==> src/rtl/dma_master_pkg.sv <==
// Shared state encoding and constants for the dma_master DMA initiator.
package dma_master_pkg;

  typedef enum logic [2:0] {
    ST_IDLE = 3'd0,
    ST_WGET = 3'd1,
    ST_WREQ = 3'd2,
    ST_RREQ = 3'd3,
    ST_RCAP = 3'd4,
    ST_RPUT = 3'd5,
    ST_FIN  = 3'd6
  } dma_state_e;

  localparam logic DMA_DIR_WR = 1'b0;
  localparam logic DMA_DIR_RD = 1'b1;

  // Word-addressed transfers advance the byte address by one 16-bit word.
  localparam int unsigned DMA_ADDR_INC = 2;

  function automatic logic is_bus_state(input dma_state_e s);
    return (s == ST_WREQ) || (s == ST_RREQ);
  endfunction

endpackage

==> src/rtl/dma_master_watchdog.sv <==
// Bus-grant watchdog: counts consecutive waiting cycles and flags the TIMEOUT-th one.
module dma_master_watchdog #(
  parameter int unsigned TIMEOUT = 64
) (
  input  logic clk,
  input  logic reset_n,
  input  logic arm,
  output logic expire_c
);

  localparam int unsigned WD_W = $clog2(TIMEOUT + 1);

  logic [WD_W-1:0] wait_cnt;

  assign expire_c = arm && (wait_cnt == WD_W'(TIMEOUT - 1));

  // Any cycle without a pending request restarts the count.
  always_ff @(posedge clk or negedge reset_n) begin
    if (!reset_n) begin
      wait_cnt <= '0;
    end else if (arm && !expire_c) begin
      wait_cnt <= wait_cnt + WD_W'(1);
    end else begin
      wait_cnt <= '0;
    end
  end

endmodule

==> src/rtl/dma_master.sv <==
// Device-side DMA initiator moving 16-bit words between a device stream and RAM.
// Optional bus-grant watchdog enabled by defining DMA_TIMEOUT_EN.
module dma_master
  import dma_master_pkg::*;
#(
  parameter int unsigned ADDR_W  = 18,
  parameter int unsigned DATA_W  = 16,
  parameter int unsigned CNT_W   = 16,
  parameter int unsigned TIMEOUT = 64
) (
  input  logic              clk,
  input  logic              reset_n,
  input  logic              cmd_start,
  input  logic              cmd_abort,
  input  logic              cmd_dir,
  input  logic [ADDR_W-1:0] cmd_addr,
  input  logic [CNT_W-1:0]  cmd_count,
  output logic              busy,
  output logic              done,
  output logic              error,
  output logic              irq,
  input  logic              irq_clr,
  output logic [ADDR_W-1:0] cur_addr,
  output logic [CNT_W-1:0]  words_left,
  input  logic [DATA_W-1:0] dev_wdata,
  input  logic              dev_wvalid,
  output logic              dev_wready,
  output logic [DATA_W-1:0] dev_rdata,
  output logic              dev_rvalid,
  input  logic              dev_rready,
  output logic              dma_req,
  input  logic              dma_ack,
  output logic [ADDR_W-1:0] dma_addr,
  output logic [DATA_W-1:0] dma_data_in,
  input  logic [DATA_W-1:0] dma_data_out,
  output logic              dma_rd,
  output logic              dma_wr
);

  dma_state_e        state, state_nxt;
  logic [ADDR_W-1:0] addr_nxt;
  logic [CNT_W-1:0]  count_nxt;
  logic [DATA_W-1:0] hold, hold_nxt;
  logic              irq_nxt, error_nxt;
  logic              abort_c;
  logic              last_word_c;
  logic              timeout_c;

`ifdef DMA_TIMEOUT_EN
  logic wd_arm_c;

  assign wd_arm_c = is_bus_state(state) && !dma_ack;

  dma_master_watchdog #(
    .TIMEOUT (TIMEOUT)
  ) u_watchdog (
    .clk      (clk),
    .reset_n  (reset_n),
    .arm      (wd_arm_c),
    .expire_c (timeout_c)
  );
`else
  logic unused_timeout;

  assign unused_timeout = ^32'(TIMEOUT);
  assign timeout_c      = 1'b0;
`endif

  // RAM strobes are gated by the grant so a chip-enable can OR them in directly.
  assign dma_rd      = dma_ack && (state == ST_RREQ);
  assign dma_wr      = dma_ack && (state == ST_WREQ);
  assign dma_addr    = cur_addr;
  assign dma_data_in = hold;
  assign dev_rdata   = hold;

  assign abort_c     = cmd_abort && (state != ST_IDLE);
  assign last_word_c = (words_left == CNT_W'(1));

  always_comb begin
    state_nxt = state;
    addr_nxt  = cur_addr;
    count_nxt = words_left;
    hold_nxt  = hold;
    irq_nxt   = irq && !irq_clr;
    error_nxt = error;

    case (state)
      ST_IDLE: begin
        if (cmd_start && !cmd_abort) begin
          addr_nxt  = {cmd_addr[ADDR_W-1:1], 1'b0};
          count_nxt = cmd_count;
          irq_nxt   = 1'b0;
          error_nxt = 1'b0;
          if (cmd_count == '0) begin
            state_nxt = ST_FIN;
          end else if (cmd_dir == DMA_DIR_RD) begin
            state_nxt = ST_RREQ;
          end else begin
            state_nxt = ST_WGET;
          end
        end
      end
      ST_WGET: begin
        if (dev_wvalid) begin
          hold_nxt  = dev_wdata;
          state_nxt = ST_WREQ;
        end
      end
      ST_WREQ: begin
        if (dma_ack) begin
          addr_nxt  = cur_addr + ADDR_W'(DMA_ADDR_INC);
          count_nxt = words_left - CNT_W'(1);
          state_nxt = last_word_c ? ST_FIN : ST_WGET;
        end else if (timeout_c) begin
          error_nxt = 1'b1;
          state_nxt = ST_FIN;
        end
      end
      ST_RREQ: begin
        if (dma_ack) begin
          state_nxt = ST_RCAP;
        end else if (timeout_c) begin
          error_nxt = 1'b1;
          state_nxt = ST_FIN;
        end
      end
      ST_RCAP: begin
        hold_nxt  = dma_data_out;
        state_nxt = ST_RPUT;
      end
      ST_RPUT: begin
        if (dev_rready) begin
          addr_nxt  = cur_addr + ADDR_W'(DMA_ADDR_INC);
          count_nxt = words_left - CNT_W'(1);
          state_nxt = last_word_c ? ST_FIN : ST_RREQ;
        end
      end
      ST_FIN: begin
        irq_nxt   = 1'b1;
        state_nxt = ST_IDLE;
      end
      default: begin
        state_nxt = ST_IDLE;
      end
    endcase

    // Abort discards this cycle's progress; a granted access still completes on the bus.
    if (abort_c) begin
      state_nxt = ST_IDLE;
      addr_nxt  = cur_addr;
      count_nxt = words_left;
      hold_nxt  = hold;
      irq_nxt   = irq && !irq_clr;
      error_nxt = error;
    end
  end

  always_ff @(posedge clk or negedge reset_n) begin
    if (!reset_n) begin
      state <= ST_IDLE;
    end else begin
      state <= state_nxt;
    end
  end

  // Datapath and registered handshake outputs follow the next state.
  always_ff @(posedge clk or negedge reset_n) begin
    if (!reset_n) begin
      cur_addr   <= '0;
      words_left <= '0;
      hold       <= '0;
      irq        <= 1'b0;
      error      <= 1'b0;
      busy       <= 1'b0;
      done       <= 1'b0;
      dma_req    <= 1'b0;
      dev_wready <= 1'b0;
      dev_rvalid <= 1'b0;
    end else begin
      cur_addr   <= addr_nxt;
      words_left <= count_nxt;
      hold       <= hold_nxt;
      irq        <= irq_nxt;
      error      <= error_nxt;
      busy       <= (state_nxt != ST_IDLE);
      done       <= (state == ST_FIN) && !abort_c;
      dma_req    <= is_bus_state(state_nxt);
      dev_wready <= (state_nxt == ST_WGET);
      dev_rvalid <= (state_nxt == ST_RPUT);
    end
  end

endmodule

==> config.mk <==
export PLATFORM = asap7
export DESIGN_NAME = dma_master
export DESIGN_NICKNAME = d
export VERILOG_FILES = /design/src/rtl/dma_master_pkg.sv /design/src/rtl/dma_master_watchdog.sv /design/src/rtl/dma_master.sv
export SDC_FILE = /design/constraint.sdc
export NUM_CORES = 1
export LEC_CHECK = 0
export ABC_AREA = 1
export BUFFER_PORTS_ARGS = -buffer_cell BUFx2_ASAP7_75t_R
export CORE_ASPECT_RATIO = 1.25
export CORE_MARGIN = 1.2
export CORE_UTILIZATION = 47
export CORNER = BC
export DETAILED_ROUTE_END_ITERATION = 8
export PLACE_DENSITY_LB_ADDON = 0.12
export SYNTH_ARGS = -nofsm -noshare
export SYNTH_HDL_FRONTEND = slang
export SYNTH_SLANG_ARGS = --single-unit
==> constraint.sdc <==
# times in ps, capacitances in fF
create_clock -name clk -period 214 [get_ports clk]
set_clock_uncertainty 5 [all_clocks]
set_input_delay 32.1 -clock clk [delete_from_list [all_inputs] [get_ports clk]]
set_output_delay 32.1 -clock clk [all_outputs]
set_load 10 [all_outputs]
==> results of run 1 <==
## critical path, cell delays in order (launching register included)
cell	delay, ps
DFFASRHQNx1_ASAP7_75t_R	43
BUFx6f_ASAP7_75t_R	17
INVx4_ASAP7_75t_R	6
BUFx4f_ASAP7_75t_R	13
NOR2x2_ASAP7_75t_R	9
NAND2x2_ASAP7_75t_R	11
NAND2x2_ASAP7_75t_R	9
NAND2x1_ASAP7_75t_R	8
INVx1_ASAP7_75t_R	7
OAI21x1_ASAP7_75t_R	13
BUFx6f_ASAP7_75t_R	19
BUFx12f_ASAP7_75t_R	15
AO21x1_ASAP7_75t_R	16
OA21x2_ASAP7_75t_R	17
## worst min path at each step
stage	from	endpoint	slack, ps	cells past startpoint
2_1_floorplan	reset_n	busy$_DFF_PN0_	10	0
3_3_place_gp	cur_addr[7]$_DFFE_PN0P_	cur_addr[7]$_DFFE_PN0P_	39	1
3_5_place_dp	cur_addr[5]$_DFFE_PN0P_	cur_addr[5]$_DFFE_PN0P_	39	1
4_1_cts	cmd_abort	done$_DFF_PN0_	1	3
5_1_grt	cmd_abort	done$_DFF_PN0_	2	3
6_report	cmd_abort	done$_DFF_PN0_	2	3
## metal layers
| metal | vias to the layer above | track usage (%) | part of all wire [%] |
|---|---|---|---|
| M6 | 0 | 0 | 0 |
| M3 | 377 | 20.6 | 50 |
| M2 | 2814 | 20.7 | 35 |
| M5 | 0 | 3.48 | 5.1 |
| M7 | - | 0 | 0 |
| M1 | 2082 | - | - |
| M4 | 93 | 3.74 | 10 |
## area by class of cell
| class | instances | area (sq um) |
|---|---|---|
| fill | 736 | 42.3 |
| clock buffer | 13 | 1.41 |
| timing repair buffer | 247 | 21.5 |
| clock inverter | 2 | 0.146 |
| multi-input combinational | 301 | 32.7 |
| tap | 94 | 2.74 |
| inverter | 101 | 4.65 |
| tie | 61 | 2.67 |
| sequential | 58 | 22.0 |
| timing repair inverter | 1 | 0.0875 |
## layout by cell type (no fill, tap or decap), types with 5 or more instances in the layout
cell type	Yosys	routed
OAI21x1_ASAP7_75t_R	24	24
AOI22x1_ASAP7_75t_R	6	6
BUFx2_ASAP7_75t_R	50	173
NOR3x1_ASAP7_75t_R	6	6
AOI211x1_ASAP7_75t_R	19	19
NAND2x1_ASAP7_75t_R	46	39
TIEHIx1_ASAP7_75t_R	1	58
AO21x1_ASAP7_75t_R	43	41
BUFx4_ASAP7_75t_R	0	9
BUFx6f_ASAP7_75t_R	2	27
AND3x1_ASAP7_75t_R	20	18
OR4x1_ASAP7_75t_R	5	5
DFFASRHQNx1_ASAP7_75t_R	58	58
NOR2x1_ASAP7_75t_R	52	50
BUFx3_ASAP7_75t_R	3	42
OA21x2_ASAP7_75t_R	15	15
INVx1_ASAP7_75t_R	98	94
AND2x2_ASAP7_75t_R	11	11
NAND2x2_ASAP7_75t_R	3	10
AOI21x1_ASAP7_75t_R	22	22
NAND3x1_ASAP7_75t_R	11	11
## cell families after synthesis
| family | after synthesis | share of synthesized area, % |
|---|---|---|
| compound gates | 136 | 25.2 |
| simple gates | 163 | 25.3 |
| buf+inv | 156 | 13.8 |
| flops | 58 | 35.0 |
| xor+xnor | 2 | 0.511 |
| other cells | 2 | 0.139 |
## through the flow
step	cells	hold slack, ps
after global routing	878	2.37
after floorplan	576	10.2
after global placement	832	38.8
after CTS	873	1.31
after detailed placement	832	39.5
final	878	2.46
## cell usage after synthesis
master                   count  share of area, %
AOI22x1_ASAP7_75t_R          6               1.4
INVx1_ASAP7_75t_R           98               6.8
OR2x2_ASAP7_75t_R            4              0.56
NAND2x1_ASAP7_75t_R         46               6.4
INVx2_ASAP7_75t_R            2              0.19
AND4x1_ASAP7_75t_R           3              0.49
NAND2x2_ASAP7_75t_R          3              0.70
BUFx6f_ASAP7_75t_R           2              0.46
INVx4_ASAP7_75t_R            1              0.14
OA21x2_ASAP7_75t_R          15               2.4
TIEHIx1_ASAP7_75t_R          1             0.070
AO22x1_ASAP7_75t_R           1              0.21
AO21x1_ASAP7_75t_R          43               6.0
AOI211x1_ASAP7_75t_R        19               5.3
BUFx2_ASAP7_75t_R           50               5.8
AOI21x1_ASAP7_75t_R         22               4.1
NOR2x1_ASAP7_75t_R          52               7.2
BUFx3_ASAP7_75t_R            3              0.42
DFFASRHQNx1_ASAP7_75t_R     58                35
AND3x1_ASAP7_75t_R          20               2.8
AND2x2_ASAP7_75t_R          11               1.5
NOR3x1_ASAP7_75t_R           6               1.5
TIELOx1_ASAP7_75t_R          1             0.070
OR4x1_ASAP7_75t_R            5              0.81
NOR2x2_ASAP7_75t_R           2              0.46
XOR2x2_ASAP7_75t_R           2              0.51
OAI22x1_ASAP7_75t_R          4              0.93
OA211x2_ASAP7_75t_R          1              0.19
NAND3x1_ASAP7_75t_R         11               2.8
OAI21x1_ASAP7_75t_R         24               4.5
AO32x1_ASAP7_75t_R           1              0.19
## power by group through the flow
stage | registers (W) | logic [W] | clock network, W
2_1_floorplan | 0.000849 | 0.00257 | 0
3_3_place_gp | 0.000836 | 0.00320 | 0
3_5_place_dp | 0.000841 | 0.00323 | 0
4_1_cts | 0.000826 | 0.00344 | 0.000313
5_1_grt | 0.000836 | 0.00361 | 0.000328
6_report | 0.000826 | 0.00350 | 0.000310
## flip-flops by register name (all words and copies together), names as in the netlist, 3 cells and up
name	cells
words_left	16
dev_rdata	16
state	3
cur_addr	17
## timing repair
action | 4_1_cts | 5_1_grt
setup buffers | 13 | 3
resized for setup | 36 | 18
hold endpoints to repair | 31 | 0
pin swaps | 3 | 15
setup endpoints to repair | 32 | 56
hold buffers | 10 | 0
gates cloned | 3 | 2
==> impl_summary.txt, run 1 <==
----------------------------------------------------
[Routing]
  Post-detailed-route via-to-cell ratio ... 6.11
  Length of routed M4 wiring ... 166 um
  M3 wire length ... between 700 and 800 um
  Total Wirelength ... 1590 um
  Violation count after the first detailed-route iteration ... 106
  DRC violations left ... 0
  Mean routed wirelength per cell ... between 1.5 and 2 um
  Number of nets with antenna violations after routing ... 0
  1st-pass router iterations ... 4
  Routed length on M2 ... ~550 um
  Total number of vias ... between 5000 and 6000

[Pwr]
  Sequential power share ... about 18%
  Logic gate share of total power ... about three quarters
  Fraction of power spent switching nets ... 54.8%
  Net switching power of the design ... about 0.0025 W
  Power per cell area ... roughly 53000 nW/um^2
  Final Total Pwr ... approximately 0.0046 W
  Worst VDD drop ... between 15 and 20 mV
  Clock share of power ... 6.7%
  Internal power summed over all cells ... approximately 0.0021 W
  Reported leakage power ... 47.6 nW

[Worst setup path]
  Launching point of the worst reg2reg path ... state[1]$_DFF_PN0_
  End point of the critical path ... cur_addr[1]$_DFFE_PN0P_
  Critical path capture point type ... flip-flop
  FF-to-FF path depth ... 13
  Type of origin of the critical path ... flip-flop
  Data arrival time of the critical path ... approximately 250 ps
  Peak fanout along the critical path ... 7
  Register-to-register setup slack ... -14 ps
  Start point of the critical path ... state[1]$_DFF_PN0_
  Start-to-end type of the worst setup path ... flip-flop to flip-flop
  Data required time at the worst endpoint ... 240 ps
  Worst reg2reg endpoint ... cur_addr[1]$_DFFE_PN0P_

[Clock network]
  Buffers from clock root to sink, at most ... 2
  Clock network latency to the later pin of the worst-skew pair ... about 46 ps
  Number of buffers added by the clock tree synthesis step ... 9
  H-tree depth ... 3
  CTS clk-pin slew, worst paths ... between 15 and 20 ps
  CTS sink count ... 58
  Clock tree from TritonCTS ... done
  Root buf cell ... BUFx4_ASAP7_75t_R

[Final layout]
  Number of nets in the layout ... 855
  Area added between synthesis and finish ... 40.0%
  Layout cell share with drive strength beyond 1 ... about two fifths
  Finished layout cell area ... 87.9 sq um
  Antenna cells ... 0
  Final core utilization ... 67.5%

[Synthesis]
  Post-synthesis sequential area ratio ... 35.0%
  Synthesized area per cell ... 0.121 sq um
  Cells after Synth ... roughly 520
  Yosys warning total ... 1
  Mapped cell area ... approximately 63 sq um
  Count of unique library cells instantiated by Yosys ... 31
  Synth Register Bits ... between 50 and 60

[STA]
  Number of setup violations in the final report ... 37
  Portion of the clock cycle consumed by the worst path in the final layout ... 106%
  Worst Setup Slack, final ... -13.6 ps
  Hold violation total from the final report ... 0
  Final critical delay including setup and external delays ... ~230 ps
  Max_slew headroom ... between 60% and 70%
  Worst-margin pin slew ... between 100 and 150 ps
  Final total negative setup slack ... -203 ps
  Max Fclk ... 4390 MHz
  RSZ-0062 raised after global routing ... yes
  Final-report max-slew violation count ... 0

[Outcome]
  Failing checks ... setup timing
  Run status ... finished, violations left

[Floorplan]
  Floorplan die area ... just under 200 sq um
  Effective utilization at floorplan ... between 40% and 50%
  Number of rows created at floorplan ... 47
  Chip Width ... 12.7 um
  Die Y-Extent ... approximately 15 um
  Core area ... roughly 130 sq um
  Number of ports placed on the die boundary ... around 170

[Place]
  Placed wire-length estimate ... between 1000 and 1500 um
  Placer's final routability congestion estimate ... 0.577
  Setup WS pre-CTS ... -4.55 ps
  Count of buffers from port buffering ... roughly 160
  Dpl cell area ... slightly above 80 sq um

[GRT]
  Number of global-route vias before repair ... approximately 5300
  Largest net degree at the start of global routing ... 33
  Global-route wire length before repair ... 2510 um
  Global router's overall resource usage ... under 10%
  Overflow after GRT ... 0

[Worst hold path]
  Type of the worst min-delay path ... input port to flip-flop

[Run]
  Max-Cap Viols ... 0

----------------------------------------------------
No activity file was read; power rests on OpenSTA's default activity.
==> inputs of run 2 (changes only) <==
--- a/config.mk
+++ b/config.mk
@@ -9,10 +9,11 @@
 export BUFFER_PORTS_ARGS = -buffer_cell BUFx2_ASAP7_75t_R
 export CORE_ASPECT_RATIO = 1.25
 export CORE_MARGIN = 1.2
-export CORE_UTILIZATION = 47
+export CORE_UTILIZATION = 53
 export CORNER = BC
 export DETAILED_ROUTE_END_ITERATION = 8
 export PLACE_DENSITY_LB_ADDON = 0.12
+export RECOVER_POWER = 25
 export SYNTH_ARGS = -nofsm -noshare
 export SYNTH_HDL_FRONTEND = slang
 export SYNTH_SLANG_ARGS = --single-unit
==> constraint.sdc (replaced) <==
# times in ps, capacitances in fF
create_clock -name clk -period 270 [get_ports clk]
set_clock_uncertainty 5 [all_clocks]
set_input_delay 40.5 -clock clk [delete_from_list [all_inputs] [get_ports clk]]
set_output_delay 40.5 -clock clk [all_outputs]
set_load 10 [all_outputs]
==> impl_summary.txt, run 2 (same netlist as run 1, synthesis figures left out) <==
----------------------------------------------------
[Floorplan]
  Effective utilization at floorplan ... 54.7% (+6.5 points)
  Number of rows created at floorplan ... 44 (-6.4%)
  Floorplan die area ... 177 sq um (-9.4%)
  Die Y-Extent ... 14.6 um (-4.9%)
  Number of ports placed on the die boundary ... 168 (unchanged)
  Core area ... 115 sq um (-12%)
  Chip Width ... 12.1 um (-4.7%)

[STA]
  Number of setup violations in the final report ... 0 (-100%)
  Max_slew headroom ... 58.6% (-9.6 points)
  Final-report max-slew violation count ... 0 (unchanged)
  RSZ-0062 raised after global routing ... no
  Portion of the clock cycle consumed by the worst path in the final layout ... 96.1% (-10 points)
  Worst-margin pin slew ... 133 ps (+30.9 ps)
  Worst hold slack ... 3.21 ps (+0.744 ps)
  Max Fclk ... 3850 MHz (-12%)
  Hold violation total from the final report ... 0 (unchanged)
  Final critical delay including setup and external delays ... 259 ps (+31.9 ps)
  Final total negative setup slack ... 0 ps (+203 ps)

[Final layout]
  Layout cell share with drive strength beyond 1 ... 32.5% (-8.5 points)
  Top reg by flops ... cur_addr
  Final core utilization ... 68.8% (+1.3 points)
  Area added between synthesis and finish ... 25.8%
  FILL cells ... 657 (-11%)
  Number of flip-flops under the largest register name ... 17 (unchanged)
  Area of the multi-input gates ... 32.0 sq um (-2.1%)
  Commonest cells after routing, fill and taps aside ... 165 x BUFx2_ASAP7_75t_R, 98 x INVx1_ASAP7_75t_R, 58 x DFFASRHQNx1_ASAP7_75t_R, 58 x TIEHIx1_ASAP7_75t_R, 52 x NOR2x1_ASAP7_75t_R
  Leading cell type in the layout, fill and taps excluded ... BUFx2_ASAP7_75t_R
  Number of nets in the layout ... 782 (-8.5%)
  Antenna cells ... 0 (unchanged)
  Register cell area after layout ... 22.0 sq um (unchanged)

[Clock network]
  Number of buffers added by the clock tree synthesis step ... 9 (unchanged)
  Resized Gates After CTS ... 0 (-100%)
  Number of post-CTS setup repair buffers ... 0 (-13)
  Root buf cell ... BUFx4_ASAP7_75t_R
  CTS clk-pin slew, worst paths ... 16 ps (about the same)
  H-tree depth ... 3 (unchanged)
  Buffers from clock root to sink, at most ... 2 (unchanged)
  Clock network latency to the later pin of the worst-skew pair ... 46 ps (about the same)
  Clock tree from TritonCTS ... done
  CTS sink count ... 58 (unchanged)
  CTS Hold Bufs ... 0 (-10)

[Worst setup path]
  Data required time at the worst endpoint ... 297 ps (+57 ps)
  Type of origin of the critical path ... flip-flop
  Peak fanout along the critical path ... 41 (+34)
  Largest delay share family, worst path ... simple AND/OR/NAND/NOR gates
  Buffering stage count on the worst path with inverters included ... 1 (-5)
  Start-to-end type of the worst setup path ... flip-flop to flip-flop
  Critical path capture point type ... flip-flop
  Data arrival time of the critical path ... 286 ps (+33 ps)
  Crit path max-delay cell type ... DFFASRHQNx1_ASAP7_75t_R
  Highest cell delay on the worst timing path ... 64 ps (+21 ps)
  Ordered cell list for the critical path ... NOR2x2 > NAND2x2 > NAND2x2 > BUFx6f > OAI21x1 > NAND2x1 > OAI21x1 > NAND2x1

[Routing]
  Length of routed M4 wiring ... 169 um (+1.8%)
  Total Wirelength ... 1380 um (-13%)
  DRC violations left ... 0 (unchanged)
  M3 wire length ... 645 um (-18%)
  Routed length on M2 ... 475 um (-14%)
  Post-detailed-route via-to-cell ratio ... 6.22 (+1.8%)
  Total number of vias ... 4972 (-7.3%)
  1st-pass router iterations ... 4 (unchanged)
  Violation count after the first detailed-route iteration ... 142 (+34%)
  Number of nets with antenna violations after routing ... 0 (unchanged)
  Mean routed wirelength per cell ... 1.72 um (-4.9%)

[GRT]
  Number of global-route vias before repair ... 4836 (-9.2%)
  Global router's overall resource usage ... 9.50% (-0.46 points)
  Largest net degree at the start of global routing ... 42 (+27%)
  Overflow after GRT ... 0 (unchanged)
  Global-route wire length before repair ... 2200 um (-12%)

[Worst hold path]
  Type of the worst min-delay path ... input port to flip-flop

[Pwr]
  Worst VDD drop ... 12.1 mV (-38%)
  Power per cell area ... 41600 nW/um^2 (-21%)
  Reported leakage power ... 37.7 nW (-21%)

[Place]
  Count of buffers from port buffering ... 163 (unchanged)
  Placed wire-length estimate ... 1100 um (-11%)
  Placer's final routability congestion estimate ... 0.552 (-4.2%)

[Outcome]
  Run status ... finished clean

[Run]
  Max-Cap Viols ... 0 (unchanged)

----------------------------------------------------
run 2: path summary, 6_finish.rpt:
kind / from / slack [ps] / to / cells after the start
min in group asynchronous: reset_n / 8 / words_left[13]$_DFFE_PN0P_ / 1
min reg2reg: cur_addr[2]$_DFFE_PN0P_ / 37 / cur_addr[2]$_DFFE_PN0P_ / 1
max in group asynchronous: reset_n / 161 / dev_rdata[4]$_DFFE_PN0P_ / 2
max reg2reg: state[0]$_DFF_PN0_ / 11 / cur_addr[17]$_DFFE_PN0P_ / 8
min: cmd_count[14] / 3 / words_left[14]$_DFFE_PN0P_ / 3
max: state[0]$_DFF_PN0_ / 11 / cur_addr[17]$_DFFE_PN0P_ / 8
run 2: layout make-up:
cell class | instances | area share (%)
tie | 61 | 3.38
tap | 88 | 3.25
inverter | 101 | 5.68
clock buffer | 15 | 2.58
sequential | 58 | 27.8
timing repair buffer | 175 | 16.7
multi-input combinational | 301 | 40.6
run 2: tightest hold or removal path: cells and delay by family:
kind	cells	cell delay (ps)
compound gates	1	6
simple gates	1	8
buf+inv	1	12
run 2: power by group:
part | internal [W] | switching, W
Combinational | 0.000674 | 0.00163
Clock | 0.000191 | 0.000118
Sequential | 0.000542 | 0.000136
run 2: through the flow:
stage	instance area [sq um]	total power (W)	cells	setup WS, ps
finish	79.0	0.00329	799	10.5
detailed placement	77.0	0.00299	784	19.6
global route	79.0	0.00339	799	6.49
CTS	79.1	0.00330	799	17.7
global placement	77.0	0.00297	784	22.0
floorplan	65.4	0.00267	576	31.5
run 2: per-layer routing:
metal | up-vias | GRT usage, % | share of wire, %
M1 | 1937 | - | -
M2 | 2628 | 19.1 | 35
M3 | 316 | 18.4 | 47
M4 | 91 | 4.79 | 12
M5 | 0 | 4.40 | 6.2
M6 | 0 | 0 | 0
M7 | - | 0 | 0
